===== config.mk =====
export PLATFORM = asap7
export DESIGN_NAME = ps2_kbd_ctrl
export DESIGN_NICKNAME = d
export VERILOG_FILES = /design/src/rtl/ps2_pkg.sv /design/src/rtl/ps2_evt_fifo.sv /design/src/rtl/ps2_kbd_ctrl.sv
export SDC_FILE = /design/constraint.sdc
export NUM_CORES = 1
export LEC_CHECK = 0
export ABC_AREA = 1
export BUFFER_PORTS_ARGS = -buffer_cell BUFx2_ASAP7_75t_R
export CAP_MARGIN = 25
export CORE_ASPECT_RATIO = 0.6
export CORE_MARGIN = 1.5
export CORE_UTILIZATION = 57
export CORNER = BC
export DETAILED_ROUTE_END_ITERATION = 8
export PLACE_DENSITY = 0.78
export SETUP_SLACK_MARGIN = 15.0
export SKIP_CTS_REPAIR_TIMING = 1
export SLEW_MARGIN = 40
export SYNTH_ARGS = -nofsm -noshare
export SYNTH_HDL_FRONTEND = slang
export SYNTH_SLANG_ARGS = --single-unit

===== constraint.sdc =====
# times in ps, capacitances in fF
create_clock -name clk -period 250 [get_ports clk]
set_input_delay 12.5 -clock clk [delete_from_list [all_inputs] [get_ports clk]]
set_output_delay 12.5 -clock clk [all_outputs]
set_load 1 [all_outputs]

===== src/rtl/ps2_pkg.sv =====
// Shared types and constants for the PS/2 keyboard scancode decoder.
// Decode states, prefix bytes, discard set and the 10-bit key event.
package ps2_pkg;

    typedef enum logic [1:0] {
        ST_IDLE,
        ST_GOT_E0,
        ST_GOT_F0,
        ST_GOT_E0F0
    } state_e;

    localparam logic [7:0] BYTE_E0 = 8'hE0;
    localparam logic [7:0] BYTE_F0 = 8'hF0;

    typedef struct packed {
        logic       ext;
        logic       brk;
        logic [7:0] code;
    } evt_t;

    localparam int EVT_W = $bits(evt_t);

    // Keyboard status/ack replies, never part of a key sequence
    function automatic logic is_discard(input logic [7:0] b);
        return b inside {8'h00, 8'hAA, 8'hEE, 8'hFA, 8'hFE, 8'hFF};
    endfunction

endpackage


===== src/rtl/ps2_evt_fifo.sv =====
// First-word-fall-through event FIFO for the PS/2 keyboard decoder.
// Push is accepted when full only if a pop happens in the same cycle.
module ps2_evt_fifo
    import ps2_pkg::*;
#(
    parameter int DEPTH = 4
) (
    input  logic                     clk,
    input  logic                     rst_n,
    input  logic                     push_i,
    input  logic [EVT_W-1:0]         data_i,
    input  logic                     pop_i,
    output logic [EVT_W-1:0]         data_o,
    output logic [$clog2(DEPTH):0]   cnt_o,
    output logic                     full_o,
    output logic                     empty_o
);

    localparam int AW = $clog2(DEPTH);
    localparam logic [AW:0] CNT_MAX = (AW+1)'(DEPTH);

    logic [EVT_W-1:0] mem_q [DEPTH];
    logic [AW-1:0]    wr_q;
    logic [AW-1:0]    rd_q;
    logic [AW:0]      cnt_q;
    logic             pop_ok;
    logic             push_ok;

    assign empty_o = (cnt_q == '0);
    assign full_o  = (cnt_q == CNT_MAX);
    assign pop_ok  = pop_i && !empty_o;
    assign push_ok = push_i && (!full_o || pop_ok);
    assign cnt_o   = cnt_q;
    assign data_o  = empty_o ? '0 : mem_q[rd_q];

    always_ff @(posedge clk or negedge rst_n) begin
        if (!rst_n) begin
            for (int i = 0; i < DEPTH; i++) begin
                mem_q[i] <= '0;
            end
            wr_q  <= '0;
            rd_q  <= '0;
            cnt_q <= '0;
        end else begin
            if (push_ok) begin
                mem_q[wr_q] <= data_i;
                wr_q        <= wr_q + 1'b1;
            end
            if (pop_ok) begin
                rd_q <= rd_q + 1'b1;
            end
            unique case ({push_ok, pop_ok})
                2'b10:   cnt_q <= cnt_q + 1'b1;
                2'b01:   cnt_q <= cnt_q - 1'b1;
                default: cnt_q <= cnt_q;
            endcase
        end
    end

endmodule


===== src/rtl/ps2_kbd_ctrl.sv =====
// PS/2 scancode set 2 decoder: folds E0/F0 prefixes into key events.
// Optional inter-byte timeout is enabled by defining PS2_KBD_TIMEOUT_EN.
module ps2_kbd_ctrl
    import ps2_pkg::*;
#(
    parameter int FIFO_DEPTH  = 4,
    parameter int TIMEOUT_CYC = 1000000
) (
    input  logic                          clk,
    input  logic                          rst_n,
    input  logic [7:0]                    i_byte,
    input  logic                          i_byte_vld,
    input  logic                          i_evt_rdy,
    output logic                          o_evt_vld,
    output logic [7:0]                    o_evt_code,
    output logic                          o_evt_ext,
    output logic                          o_evt_brk,
    output logic [$clog2(FIFO_DEPTH):0]   o_fifo_cnt,
    output logic                          o_ovf,
    input  logic                          i_ovf_clr,
    output logic                          o_tmo
);

    state_e           st_q;
    state_e           st_d;
    state_e           st_eff;
    logic             push;
    evt_t             evt;
    evt_t             head;
    logic [EVT_W-1:0] head_raw;
    logic             fifo_full;
    logic             fifo_empty;
    logic             ovf_q;
    logic             ovf_set;
    logic             expire;

`ifdef PS2_KBD_TIMEOUT_EN
    localparam int TW = $clog2(TIMEOUT_CYC);
    localparam logic [TW-1:0] TMO_LAST = TW'(TIMEOUT_CYC - 1);

    logic [TW-1:0] tcnt_q;
    logic [TW-1:0] tcnt_d;
    logic          tmo_q;

    assign expire = (st_q != ST_IDLE) && (tcnt_q == TMO_LAST);

    always_comb begin
        tcnt_d = tcnt_q + 1'b1;
        if (i_byte_vld || expire || st_q == ST_IDLE) begin
            tcnt_d = '0;
        end
    end

    always_ff @(posedge clk or negedge rst_n) begin
        if (!rst_n) begin
            tcnt_q <= '0;
            tmo_q  <= 1'b0;
        end else begin
            tcnt_q <= tcnt_d;
            tmo_q  <= expire;
        end
    end

    assign o_tmo = tmo_q;
`else
    assign expire = 1'b0;
    assign o_tmo  = 1'b0;
`endif

    // A strobe coinciding with expiry is decoded as if from IDLE
    always_comb begin
        st_eff = expire ? ST_IDLE : st_q;
        st_d   = st_eff;
        push   = 1'b0;
        evt    = '0;
        if (i_byte_vld) begin
            unique case (st_eff)
                ST_IDLE: begin
                    unique case (1'b1)
                        (i_byte == BYTE_E0): st_d = ST_GOT_E0;
                        (i_byte == BYTE_F0): st_d = ST_GOT_F0;
                        is_discard(i_byte):  st_d = ST_IDLE;
                        default: begin
                            push = 1'b1;
                            evt  = '{ext: 1'b0, brk: 1'b0, code: i_byte};
                        end
                    endcase
                end
                ST_GOT_E0: begin
                    unique case (1'b1)
                        (i_byte == BYTE_F0): st_d = ST_GOT_E0F0;
                        (i_byte == BYTE_E0): st_d = ST_GOT_E0;
                        is_discard(i_byte):  st_d = ST_IDLE;
                        default: begin
                            st_d = ST_IDLE;
                            push = 1'b1;
                            evt  = '{ext: 1'b1, brk: 1'b0, code: i_byte};
                        end
                    endcase
                end
                ST_GOT_F0, ST_GOT_E0F0: begin
                    st_d = ST_IDLE;
                    if (!(i_byte == BYTE_E0 || i_byte == BYTE_F0
                          || is_discard(i_byte))) begin
                        push = 1'b1;
                        evt  = '{ext: (st_eff == ST_GOT_E0F0),
                                 brk: 1'b1, code: i_byte};
                    end
                end
                default: st_d = ST_IDLE;
            endcase
        end
    end

    always_ff @(posedge clk or negedge rst_n) begin
        if (!rst_n) begin
            st_q <= ST_IDLE;
        end else begin
            st_q <= st_d;
        end
    end

    ps2_evt_fifo #(
        .DEPTH (FIFO_DEPTH)
    ) u_fifo (
        .clk     (clk),
        .rst_n   (rst_n),
        .push_i  (push),
        .data_i  (evt),
        .pop_i   (i_evt_rdy),
        .data_o  (head_raw),
        .cnt_o   (o_fifo_cnt),
        .full_o  (fifo_full),
        .empty_o (fifo_empty)
    );

    assign ovf_set = push && fifo_full && !(i_evt_rdy && !fifo_empty);

    // Overflow wins over a same-cycle clear
    always_ff @(posedge clk or negedge rst_n) begin
        if (!rst_n) begin
            ovf_q <= 1'b0;
        end else if (ovf_set) begin
            ovf_q <= 1'b1;
        end else if (i_ovf_clr) begin
            ovf_q <= 1'b0;
        end
    end

    assign head       = evt_t'(head_raw);
    assign o_evt_vld  = !fifo_empty;
    assign o_evt_code = head.code;
    assign o_evt_ext  = head.ext;
    assign o_evt_brk  = head.brk;
    assign o_ovf      = ovf_q;

endmodule


==> results.md, run 1 <==
* Worst slew margin at 0.642
* GRT Total Usage at 0.0792
* Worst Path Required at 238 ps
* Clock Root Buffer: BUFx4
* DP Area at 52.4 um^2
* Tmin final at 227 ps
* Final WL at 933 um
* First-pass GRT wire length at 1.49 mm
* Cts bufs inserted at 5
* Worst-Skew Late Latency at 44 ps
* M3 wire length at 459 um
* Achievable Freq at 4410 MHz
* GRT M3 Usage at 0.155
* DR iter-0 viols at 75
* Top cell type by total area after synthesis: DFFASRHQNx1
* Die Area at 149 um^2
* Area of the multi-input gates at 24.3 um^2
* Vias in the first global route at 2965
* PD cells at 28600 nW/um^2
* CP startpoint kind: register
* Least-Margin Pin Slew at 114 ps
* Worst slack at placement at 43.7 ps
* Outcome: complete, no violations
* DP HPWL at 677 um
* Number of synthesis warnings at 1
* Unrepaired setup endpoints after global routing: no
* M4 usage at 0.0215
* Final antenna-violating net count at 0
* Max Slew Vio Count at 0
* Drt drc at 0
* DRT Pass-1 Iters at 2
* Synth Register Bits at 50
* Max Cap Viol at 0
* Top_reg_cell synth: DFFASRHQNx1
* CTS tree: built
* Fin. Hold Viols at 0
* Clk slew on worst S/H paths at 20 ps
* Leak at 25.2 nW
* Clk buf depth at 2
* Vias/cell at 6.83
* Share of layout cells above drive strength 1 at 0.200
* Final period util at 0.907
* Gpl congestion at 0.555
* Mapped Cells at 355
* Share of the synthesized area in the top cell type at 0.399
* Area Overhead vs Synth at 15.8%
* Cell Area, Synth at 47.5 um^2
* Grt peak-use layer: M2
* # rows at 25
* Hold WS at 1.89 ps
* Via Count at 3373
* Post-DR wirelength/cell at 1.89 um
* Fillers at 435
* Async S/R FF share, synth at 1.00
* Die Width at 14.8 um
* Wl on M2 at 335 um
* Commonest non-fill, non-tap cells in the layout: OAI21x1, INVx1, DFFASRHQNx1, TIEHIx1, AO21x1
* Htree depth at 2
* Starting Density at 0.600
* Final instance area at 54.9 um^2
* Syn Area/Cell at 0.134 um^2
* Top-Level Pins at 29
* Most common cell after layout, fill and taps aside: OAI21x1
* GR M2 Demand/Resource at 0.192
* DIE HEIGHT at 10.1 um
* Global route overflow at 0
* Core footprint at 79.1 um^2
* M4 wire len at 121 um
* CTS Sinks at 50
* Number of distinct library cells after synthesis at 25
* Register area at 19.0 um^2
* Crit path arrival time at 214 ps
* Largest net degree at the start of global routing at 51
* VDD IR-drop max at 7.10 mV
* Worst setup margin at 23.3 ps
* Hold Crit Class: input port to register
* Number of nets in the layout at 456
* CP endpoint kind: output port
* Worst Path Max Fanout at 20
* Power Total at 1.57 mW
* Post-route clock skew at 2.53 ps
* CP Class: register to output port
* Synth top area cells: DFFASRHQNx1, OAI21x1, AO21x1
* Post-route setup TNS at 0 ps
* Sequential fraction of the synthesis area at 0.399
* Ant. Diodes at 0
* Final setup vio count at 0
* IO Port Bufs at 27
## stage by stage
stage,std cells,util
4_1_cts,480,0.675
5_1_grt,494,0.695
3_5_place_dp,472,0.663
6_report,494,0.695
3_3_place_gp,472,0.663
2_1_floorplan,404,-
## path summary, 6_finish.rpt
check                                     start  slack [ps]  cells past startpoint               end
worst max-delay path             u_fifo.rd_q[1]          23                      5     o_evt_code[1]
worst min register to register  u_fifo.cnt_o[1]          43                      1   u_fifo.cnt_o[1]
min in group asynchronous                 rst_n           5                      5  u_fifo.mem_q[37]
max in group asynchronous                 rst_n         175                      7   u_fifo.cnt_o[1]
worst min-delay path                  i_byte[0]           2                      3  u_fifo.mem_q[10]
worst max register to register  u_fifo.cnt_o[1]          40                      7   u_fifo.mem_q[7]
## final cells by class
cell class	instances	area share
clock buffer	8	0.0180
multi-input combinational	222	0.442
inverter	66	0.0539
timing repair buffer	47	0.0740
tap	50	0.0265
sequential	50	0.345
tie	51	0.0406
## kinds of logic (layout without fill, tap and decap cells)
| group | after synthesis | in the layout | share of synthesized area |
|---|---|---|---|
| flops | 50 | 50 | 0.399 |
| compound gates | 144 | 144 | 0.328 |
| other cells | 2 | 51 | 0.00184 |
| buf+inv | 81 | 121 | 0.0873 |
| simple gates | 72 | 72 | 0.163 |
| xor+xnor | 6 | 6 | 0.0206 |
## synthesized netlist by cell type (3+ instances only)
master and number:
OAI21x1 85, INVx1 62, DFFASRHQNx1 50, AO21x1 43
NAND2x1 27, NOR2x1 16, AOI21x1 13, NAND2x2 13
BUFx2 12, AND2x2 5, XOR2x2 5, INVx2 4
NOR2x2 4, NAND3x1 3
## critical path, stage by stage, from the launching register on
cell and delay (ps):
DFFASRHQNx1 45, INVx1 44, AO21x1 31, AO21x1 17, AOI21x1 10, BUFx2 16
## layer usage
| layer | up-vias | part of all wire |
|---|---|---|
| M7 | - | 0 |
| M6 | 0 | 0 |
| M5 | 0 | 0.018 |
| M4 | 28 | 0.13 |
| M3 | 241 | 0.49 |
| M2 | 1846 | 0.36 |
| M1 | 1258 | - |
## state kept, by name, summed over array words and instances (netlist names)
register	count
o_ovf	1
u_fifo.wr_q	2
u_fifo.mem_q	40
u_fifo.rd_q	2
st_q	2
u_fifo.cnt_o	3
## power breakdown
group	switching (mW)	internal [mW]
logic	0.542	0.357
clock network	0.0964	0.0981
registers	0.0793	0.400
total	0.718	0.855
No activity file was read; power rests on OpenSTA's default activity.
==> run 2, diff against run 1 <==
--- a/config.mk
+++ b/config.mk
@@ -8,10 +8,11 @@
 export ABC_AREA = 1
 export BUFFER_PORTS_ARGS = -buffer_cell BUFx2_ASAP7_75t_R
 export CAP_MARGIN = 25
-export CORE_ASPECT_RATIO = 0.6
+export CORE_ASPECT_RATIO = 1.25
 export CORE_MARGIN = 1.5
 export CORE_UTILIZATION = 57
 export CORNER = BC
+export CTS_CLUSTER_DIAMETER = 15
 export DETAILED_ROUTE_END_ITERATION = 8
 export PLACE_DENSITY = 0.78
 export SETUP_SLACK_MARGIN = 15.0
==> results.md, run 2 (synthesis gave the netlist of run 1 again) <==
* Outcome: complete, no violations
* Fin. Hold Viols at 0
* Ant. Diodes at 0
* GRT Total Usage at 0.0772
* Starting Density at 0.586
* # rows at 37
* Register area at 19.0 um^2
* Achievable Freq at 4490 MHz
* DRT Pass-1 Iters at 2
* Area of the multi-input gates at 24.3 um^2
* Max reg flops at 40
* Hold Crit Start: i_byte[7]
* Final setup vio count at 0
* IO Port Bufs at 27
* Tmin final at 223 ps
* Htree depth at 2
* Core footprint at 80.9 um^2
* CP endpoint kind: output port
* DIE HEIGHT at 13.2 um
* Clock power frac at 0.112
* Flop pwr share at 0.311
* Die Area at 147 um^2
* Clk slew on worst S/H paths at 33 ps
* Gpl congestion at 0.551
* CP Class: register to output port
* Via Count at 3232
* Worst Path Required at 238 ps
* Most common cell after layout, fill and taps aside: OAI21x1
* Int Pwr at 0.829 mW
* Least-Margin Pin Slew at 177 ps
* VDD IR-drop max at 7.76 mV
* Final period util at 0.891
* Share of layout cells above drive strength 1 at 0.185
* DR iter-0 viols at 49
* Vias in the first global route at 2994
* Crit path arrival time at 210 ps
* Clock Root Buffer: BUFx2
* Global route overflow at 0
* Worst-Skew Late Latency at 42 ps
* Final antenna-violating net count at 0
* First-pass GRT wire length at 1.48 mm
* CTS tree: built
* CP startpoint kind: register
* Die Width at 11.2 um
* CP max-delay cell: DFFASRHQNx1
* Hold WS at 1.91 ps
* PD cells at 28400 nW/um^2
* Cts bufs inserted at 5
* Area Overhead vs Synth at 14.7%
* Post-route setup TNS at 0 ps
* Largest net degree at the start of global routing at 51
* CTS Sinks at 50
* Vias/cell at 6.32
* Clk buf depth at 2
* CP Cell Sequence: INVx1 > AO21x1 > AO21x1 > AOI21x1 > BUFx2
* Fillers at 479
* Post-route clock skew at 3.89 ps
* Comb pwr share at 0.577
* Commonest non-fill, non-tap cells in the layout: OAI21x1, INVx1, DFFASRHQNx1, TIEHIx1, AO21x1
* Drt drc at 0
* Crit path launch: u_fifo.rd_q[1]
* Max Cap Viol at 0
* Number of nets in the layout at 449
* Final WL at 897 um
* Worst r2r src: u_fifo.cnt_o[1]
* Max Slew Vio Count at 0
* Worst slack at placement at 42.6 ps
* Post-DR wirelength/cell at 1.76 um
* Unrepaired setup endpoints after global routing: no
* Worst Path Max Fanout at 20
* Hold Crit Class: input port to register
* Top-Level Pins at 29
* DP Area at 53.0 um^2
* CP dominant cell by count: AO21x1
* Leak at 24.1 nW
* Worst setup margin at 27.3 ps
* Psw at 0.716 mW
* DP HPWL at 642 um
* Worst slew margin at 0.447
* Switching share of total power at 0.464
* Delay of the slowest critical-path stage at 47 ps
* Final instance area at 54.5 um^2
* Largest Register: u_fifo.mem_q
## run 2: critical path: cells and delay by family (launching register included)
family                 cells  cell delay [ps]
buffers and inverters      2               59
flip-flops                 1               47
AO/OA/AOI/OAI              3               58
## run 2: final timing paths
check | end | slack (ps) | cells after the start
max reg2reg | u_fifo.mem_q[7] | 30 | 7
min reg2reg | u_fifo.cnt_o[1] | 44 | 1
max | o_evt_code[1] | 27 | 5
min in group asynchronous | u_fifo.mem_q[24] | 4 | 2
max in group asynchronous | st_q[1] | 200 | 2
min | u_fifo.mem_q[17] | 2 | 3
## run 2: final cells by class
cell class / count / area share
Multi-Input combinational cell: 222 / 0.446
Sequential cell: 50 / 0.348
Timing Repair Buffer: 40 / 0.0560
Inverter: 66 / 0.0541
Tie cell: 51 / 0.0410
Tap cell: 74 / 0.0396
Clock buffer: 8 / 0.0155
## run 2: routing by layer
metal | GRT usage | vias to the layer above | wire [um]
M7 | 0 | - | 0
M6 | 0 | 0 | 0
M5 | 0.0145 | 0 | 14
M4 | 0.0203 | 18 | 74
M3 | 0.173 | 157 | 507
M2 | 0.164 | 1814 | 300
M1 | - | 1243 | -
## run 2: per-stage QoR
| stage | power [mW] | cells | util |
|---|---|---|---|
| 2_1_floorplan | 1.22 | 404 | - |
| 3_3_place_gp | 1.37 | 495 | 0.655 |
| 3_5_place_dp | 1.38 | 495 | 0.655 |
| 4_1_cts | 1.55 | 503 | 0.666 |
| 5_1_grt | 1.61 | 511 | 0.673 |
| 6_report | 1.55 | 511 | 0.673 |
## run 2: power groups by stage
stage | registers (mW) | clock network [mW] | logic, mW
floorplan | 0.463 | 0 | 0.756
detailed placement | 0.489 | 0 | 0.895
finish | 0.480 | 0.174 | 0.892
global route | 0.487 | 0.182 | 0.940
CTS | 0.480 | 0.173 | 0.896
global placement | 0.487 | 0 | 0.888
==> run 3, diff against run 2 <==
--- a/config.mk
+++ b/config.mk
@@ -5,7 +5,6 @@
 export SDC_FILE = /design/constraint.sdc
 export NUM_CORES = 1
 export LEC_CHECK = 0
-export ABC_AREA = 1
 export BUFFER_PORTS_ARGS = -buffer_cell BUFx2_ASAP7_75t_R
 export CAP_MARGIN = 25
 export CORE_ASPECT_RATIO = 1.25
==> results.md, run 3 <==
* Outcome: complete, no violations
* Htree depth at 2
* Hold Crit Class: input port to register
* Sequential fraction of the synthesis area at 0.435
* Drt drc at 0
* DRT Pass-1 Iters at 3
* Synth Register Bits at 50
* Comb pwr share at 0.529
* Number of synthesis warnings at 1
* Delay of the slowest critical-path stage at 44 ps
* Die Area at 138 um^2
* Number of distinct library cells after synthesis at 34
* Post-route clock skew at 4.29 ps
* Die Width at 10.8 um
* Final setup vio count at 0
* GRT Total Usage at 0.0775
* Max Cap Viol at 0
* Top_reg_cell synth: DFFASRHQNx1
* Post-route setup TNS at 0 ps
* Mapped Cells at 315
* Number of nets in the layout at 403
* Final period util at 0.911
* Syn Area/Cell at 0.138 um^2
* Leak at 24.0 nW
* Delay-heaviest family, CP: buffers and inverters
* Vias in the first global route at 2871
* Cts bufs inserted at 5
* Clock power frac at 0.106
* Via Count at 3218
* DR iter-0 viols at 64
* Post-layout util at 0.675
* Ant. Diodes at 0
* Vias/cell at 6.98
* Largest net degree at the start of global routing at 51
* GRT M3 Usage at 0.160
* Final WL at 857 um
* Achievable Freq at 4390 MHz
* IO Port Bufs at 27
* Share of layout cells above drive strength 1 at 0.332
* # rows at 35
* CP max-delay cell: DFFASRHQNx1
* Final instance area at 49.6 um^2
* CP Cell Sequence: BUFx3 > NAND2x1 > OA211x2 > OA21x2 > BUFx2
* Post-DR wirelength/cell at 1.86 um
* Tmin final at 228 ps
* Final antenna-violating net count at 0
* Flop pwr share at 0.365
* First-pass GRT wire length at 1.39 mm
* Clk slew on worst S/H paths at 33 ps
* Starting Density at 0.593
* Most frequent cell after synthesis: DFFASRHQNx1
* Switching share of total power at 0.366
* Worst Path Max Fanout at 41
* Worst slew margin at 0.454
* Area Overhead vs Synth at 13.8%
* DP Area at 48.0 um^2
* Commonest non-fill, non-tap cells in the layout: DFFASRHQNx1, TIEHIx1, BUFx2
* Unrepaired setup endpoints after global routing: no
* CP Class: register to output port
* Share of the synthesized area in the top cell type at 0.435
* Clk buf depth at 2
* Synth top area cells: DFFASRHQNx1, OA21x2, NAND2x1
* CP startpoint kind: register
* Core footprint at 73.5 um^2
* Worst Path Required at 238 ps
* Psw at 0.595 mW
* Fin. Hold Viols at 0
* Worst-Skew Late Latency at 42 ps
* Grt peak-use layer: M2
* Hold WS at 2.33 ps
* Crit path arrival time at 215 ps
* CP endpoint kind: output port
* DP HPWL at 627 um
* M3 wire length at 439 um
* M4 usage at 0.0165
* CTS tree: built
* Top cell type by total area after synthesis: DFFASRHQNx1
* Wl on M2 at 304 um
* GR M2 Demand/Resource at 0.187
* DIE HEIGHT at 12.8 um
* Max Slew Vio Count at 0
* WP buf/inv at 2
* Largest Register: u_fifo.mem_q
* Global route overflow at 0
* Clock Root Buffer: BUFx2
* Int Pwr at 1.03 mW
* VDD IR-drop max at 6.67 mV
* Synth cell count leaders: DFFASRHQNx1, INVx1, OA21x2
* M4 wire len at 101 um
* Max reg flops at 40
* Gpl congestion at 0.515
* Cell Area, Synth at 43.6 um^2
* Top-Level Pins at 29
* Async S/R FF share, synth at 1.00
* PD cells at 32800 nW/um^2
* CTS Sinks at 50
* Least-Margin Pin Slew at 175 ps
-- run 3: cell types whose count changed after synthesis, moves of 14 or more --
cell / before / now
OA21x2: 1 / 32
OAI21x1: 85 / 2
NOR2x1: 16 / 2
OA211x2: 0 / 21
AO21x1: 43 / 7
OR4x1: 1 / 16
OR3x1: 0 / 18
INVx1: 62 / 40
-- run 3: cell type report --
cell class,instances,area (um^2)
Fill cell,410,23.9
Multi-Input combinational cell,194,20.2
Sequential cell,50,19.0
Timing Repair Buffer,45,3.40
Tie cell,51,2.23
Tap cell,70,2.04
Inverter,43,1.94
Clock buffer,7,0.773
Clock inverter,1,0.0875
-- run 3: metal layers --
layer | vias to the layer above | share of wire
M5 | 0 | 0.013
M2 | 1775 | 0.35
M1 | 1187 | -
M7 | - | 0
M3 | 243 | 0.51
M6 | 0 | 0
M4 | 13 | 0.12
-- run 3: worst min-delay path: stages --
cell and delay [ps]:
BUFx2 19, AND3x1 15, AO21x1 12
-- run 3: power groups by stage --
stage / sequential [mW] / combinational, mW / clock [mW]
finish: 0.593 / 0.860 / 0.172
global route: 0.602 / 0.904 / 0.181
CTS: 0.594 / 0.858 / 0.174
detailed placement: 0.604 / 0.855 / 0
global placement: 0.601 / 0.848 / 0
floorplan: 0.596 / 0.720 / 0
-- run 3: cells by family (layout without fill, tap and decap cells) --
| kind of cell | after synthesis | after routing | synth area share |
|---|---|---|---|
| buf+inv | 69 | 96 | 0.102 |
| simple gates | 107 | 107 | 0.239 |
| compound gates | 85 | 85 | 0.215 |
| other cells | 2 | 51 | 0.00201 |
| xor+xnor | 2 | 2 | 0.00736 |
| flops | 50 | 50 | 0.435 |
-- run 3: worst paths after layout --
path / end / slack, ps / startpoint / cells after the start
min: u_fifo.mem_q[37] / 2 / i_byte[7] / 3
max: o_evt_code[2] / 22 / u_fifo.rd_q[1] / 5
min in group asynchronous: u_fifo.mem_q[18] / 5 / rst_n / 2
max reg2reg: u_fifo.mem_q[31] / 26 / u_fifo.cnt_o[0] / 7
max in group asynchronous: u_fifo.mem_q[2] / 205 / rst_n / 2
min reg2reg: u_fifo.mem_q[20] / 41 / u_fifo.mem_q[20] / 1
-- run 3: through the flow --
| step | setup WS, ps | std cells | power, mW |
|---|---|---|---|
| floorplan | 41.0 | 364 | 1.32 |
| global placement | 30.0 | 443 | 1.45 |
| detailed placement | 25.6 | 443 | 1.46 |
| CTS | 18.0 | 451 | 1.63 |
| global route | 15.6 | 461 | 1.69 |
| finish | 22.2 | 461 | 1.63 |
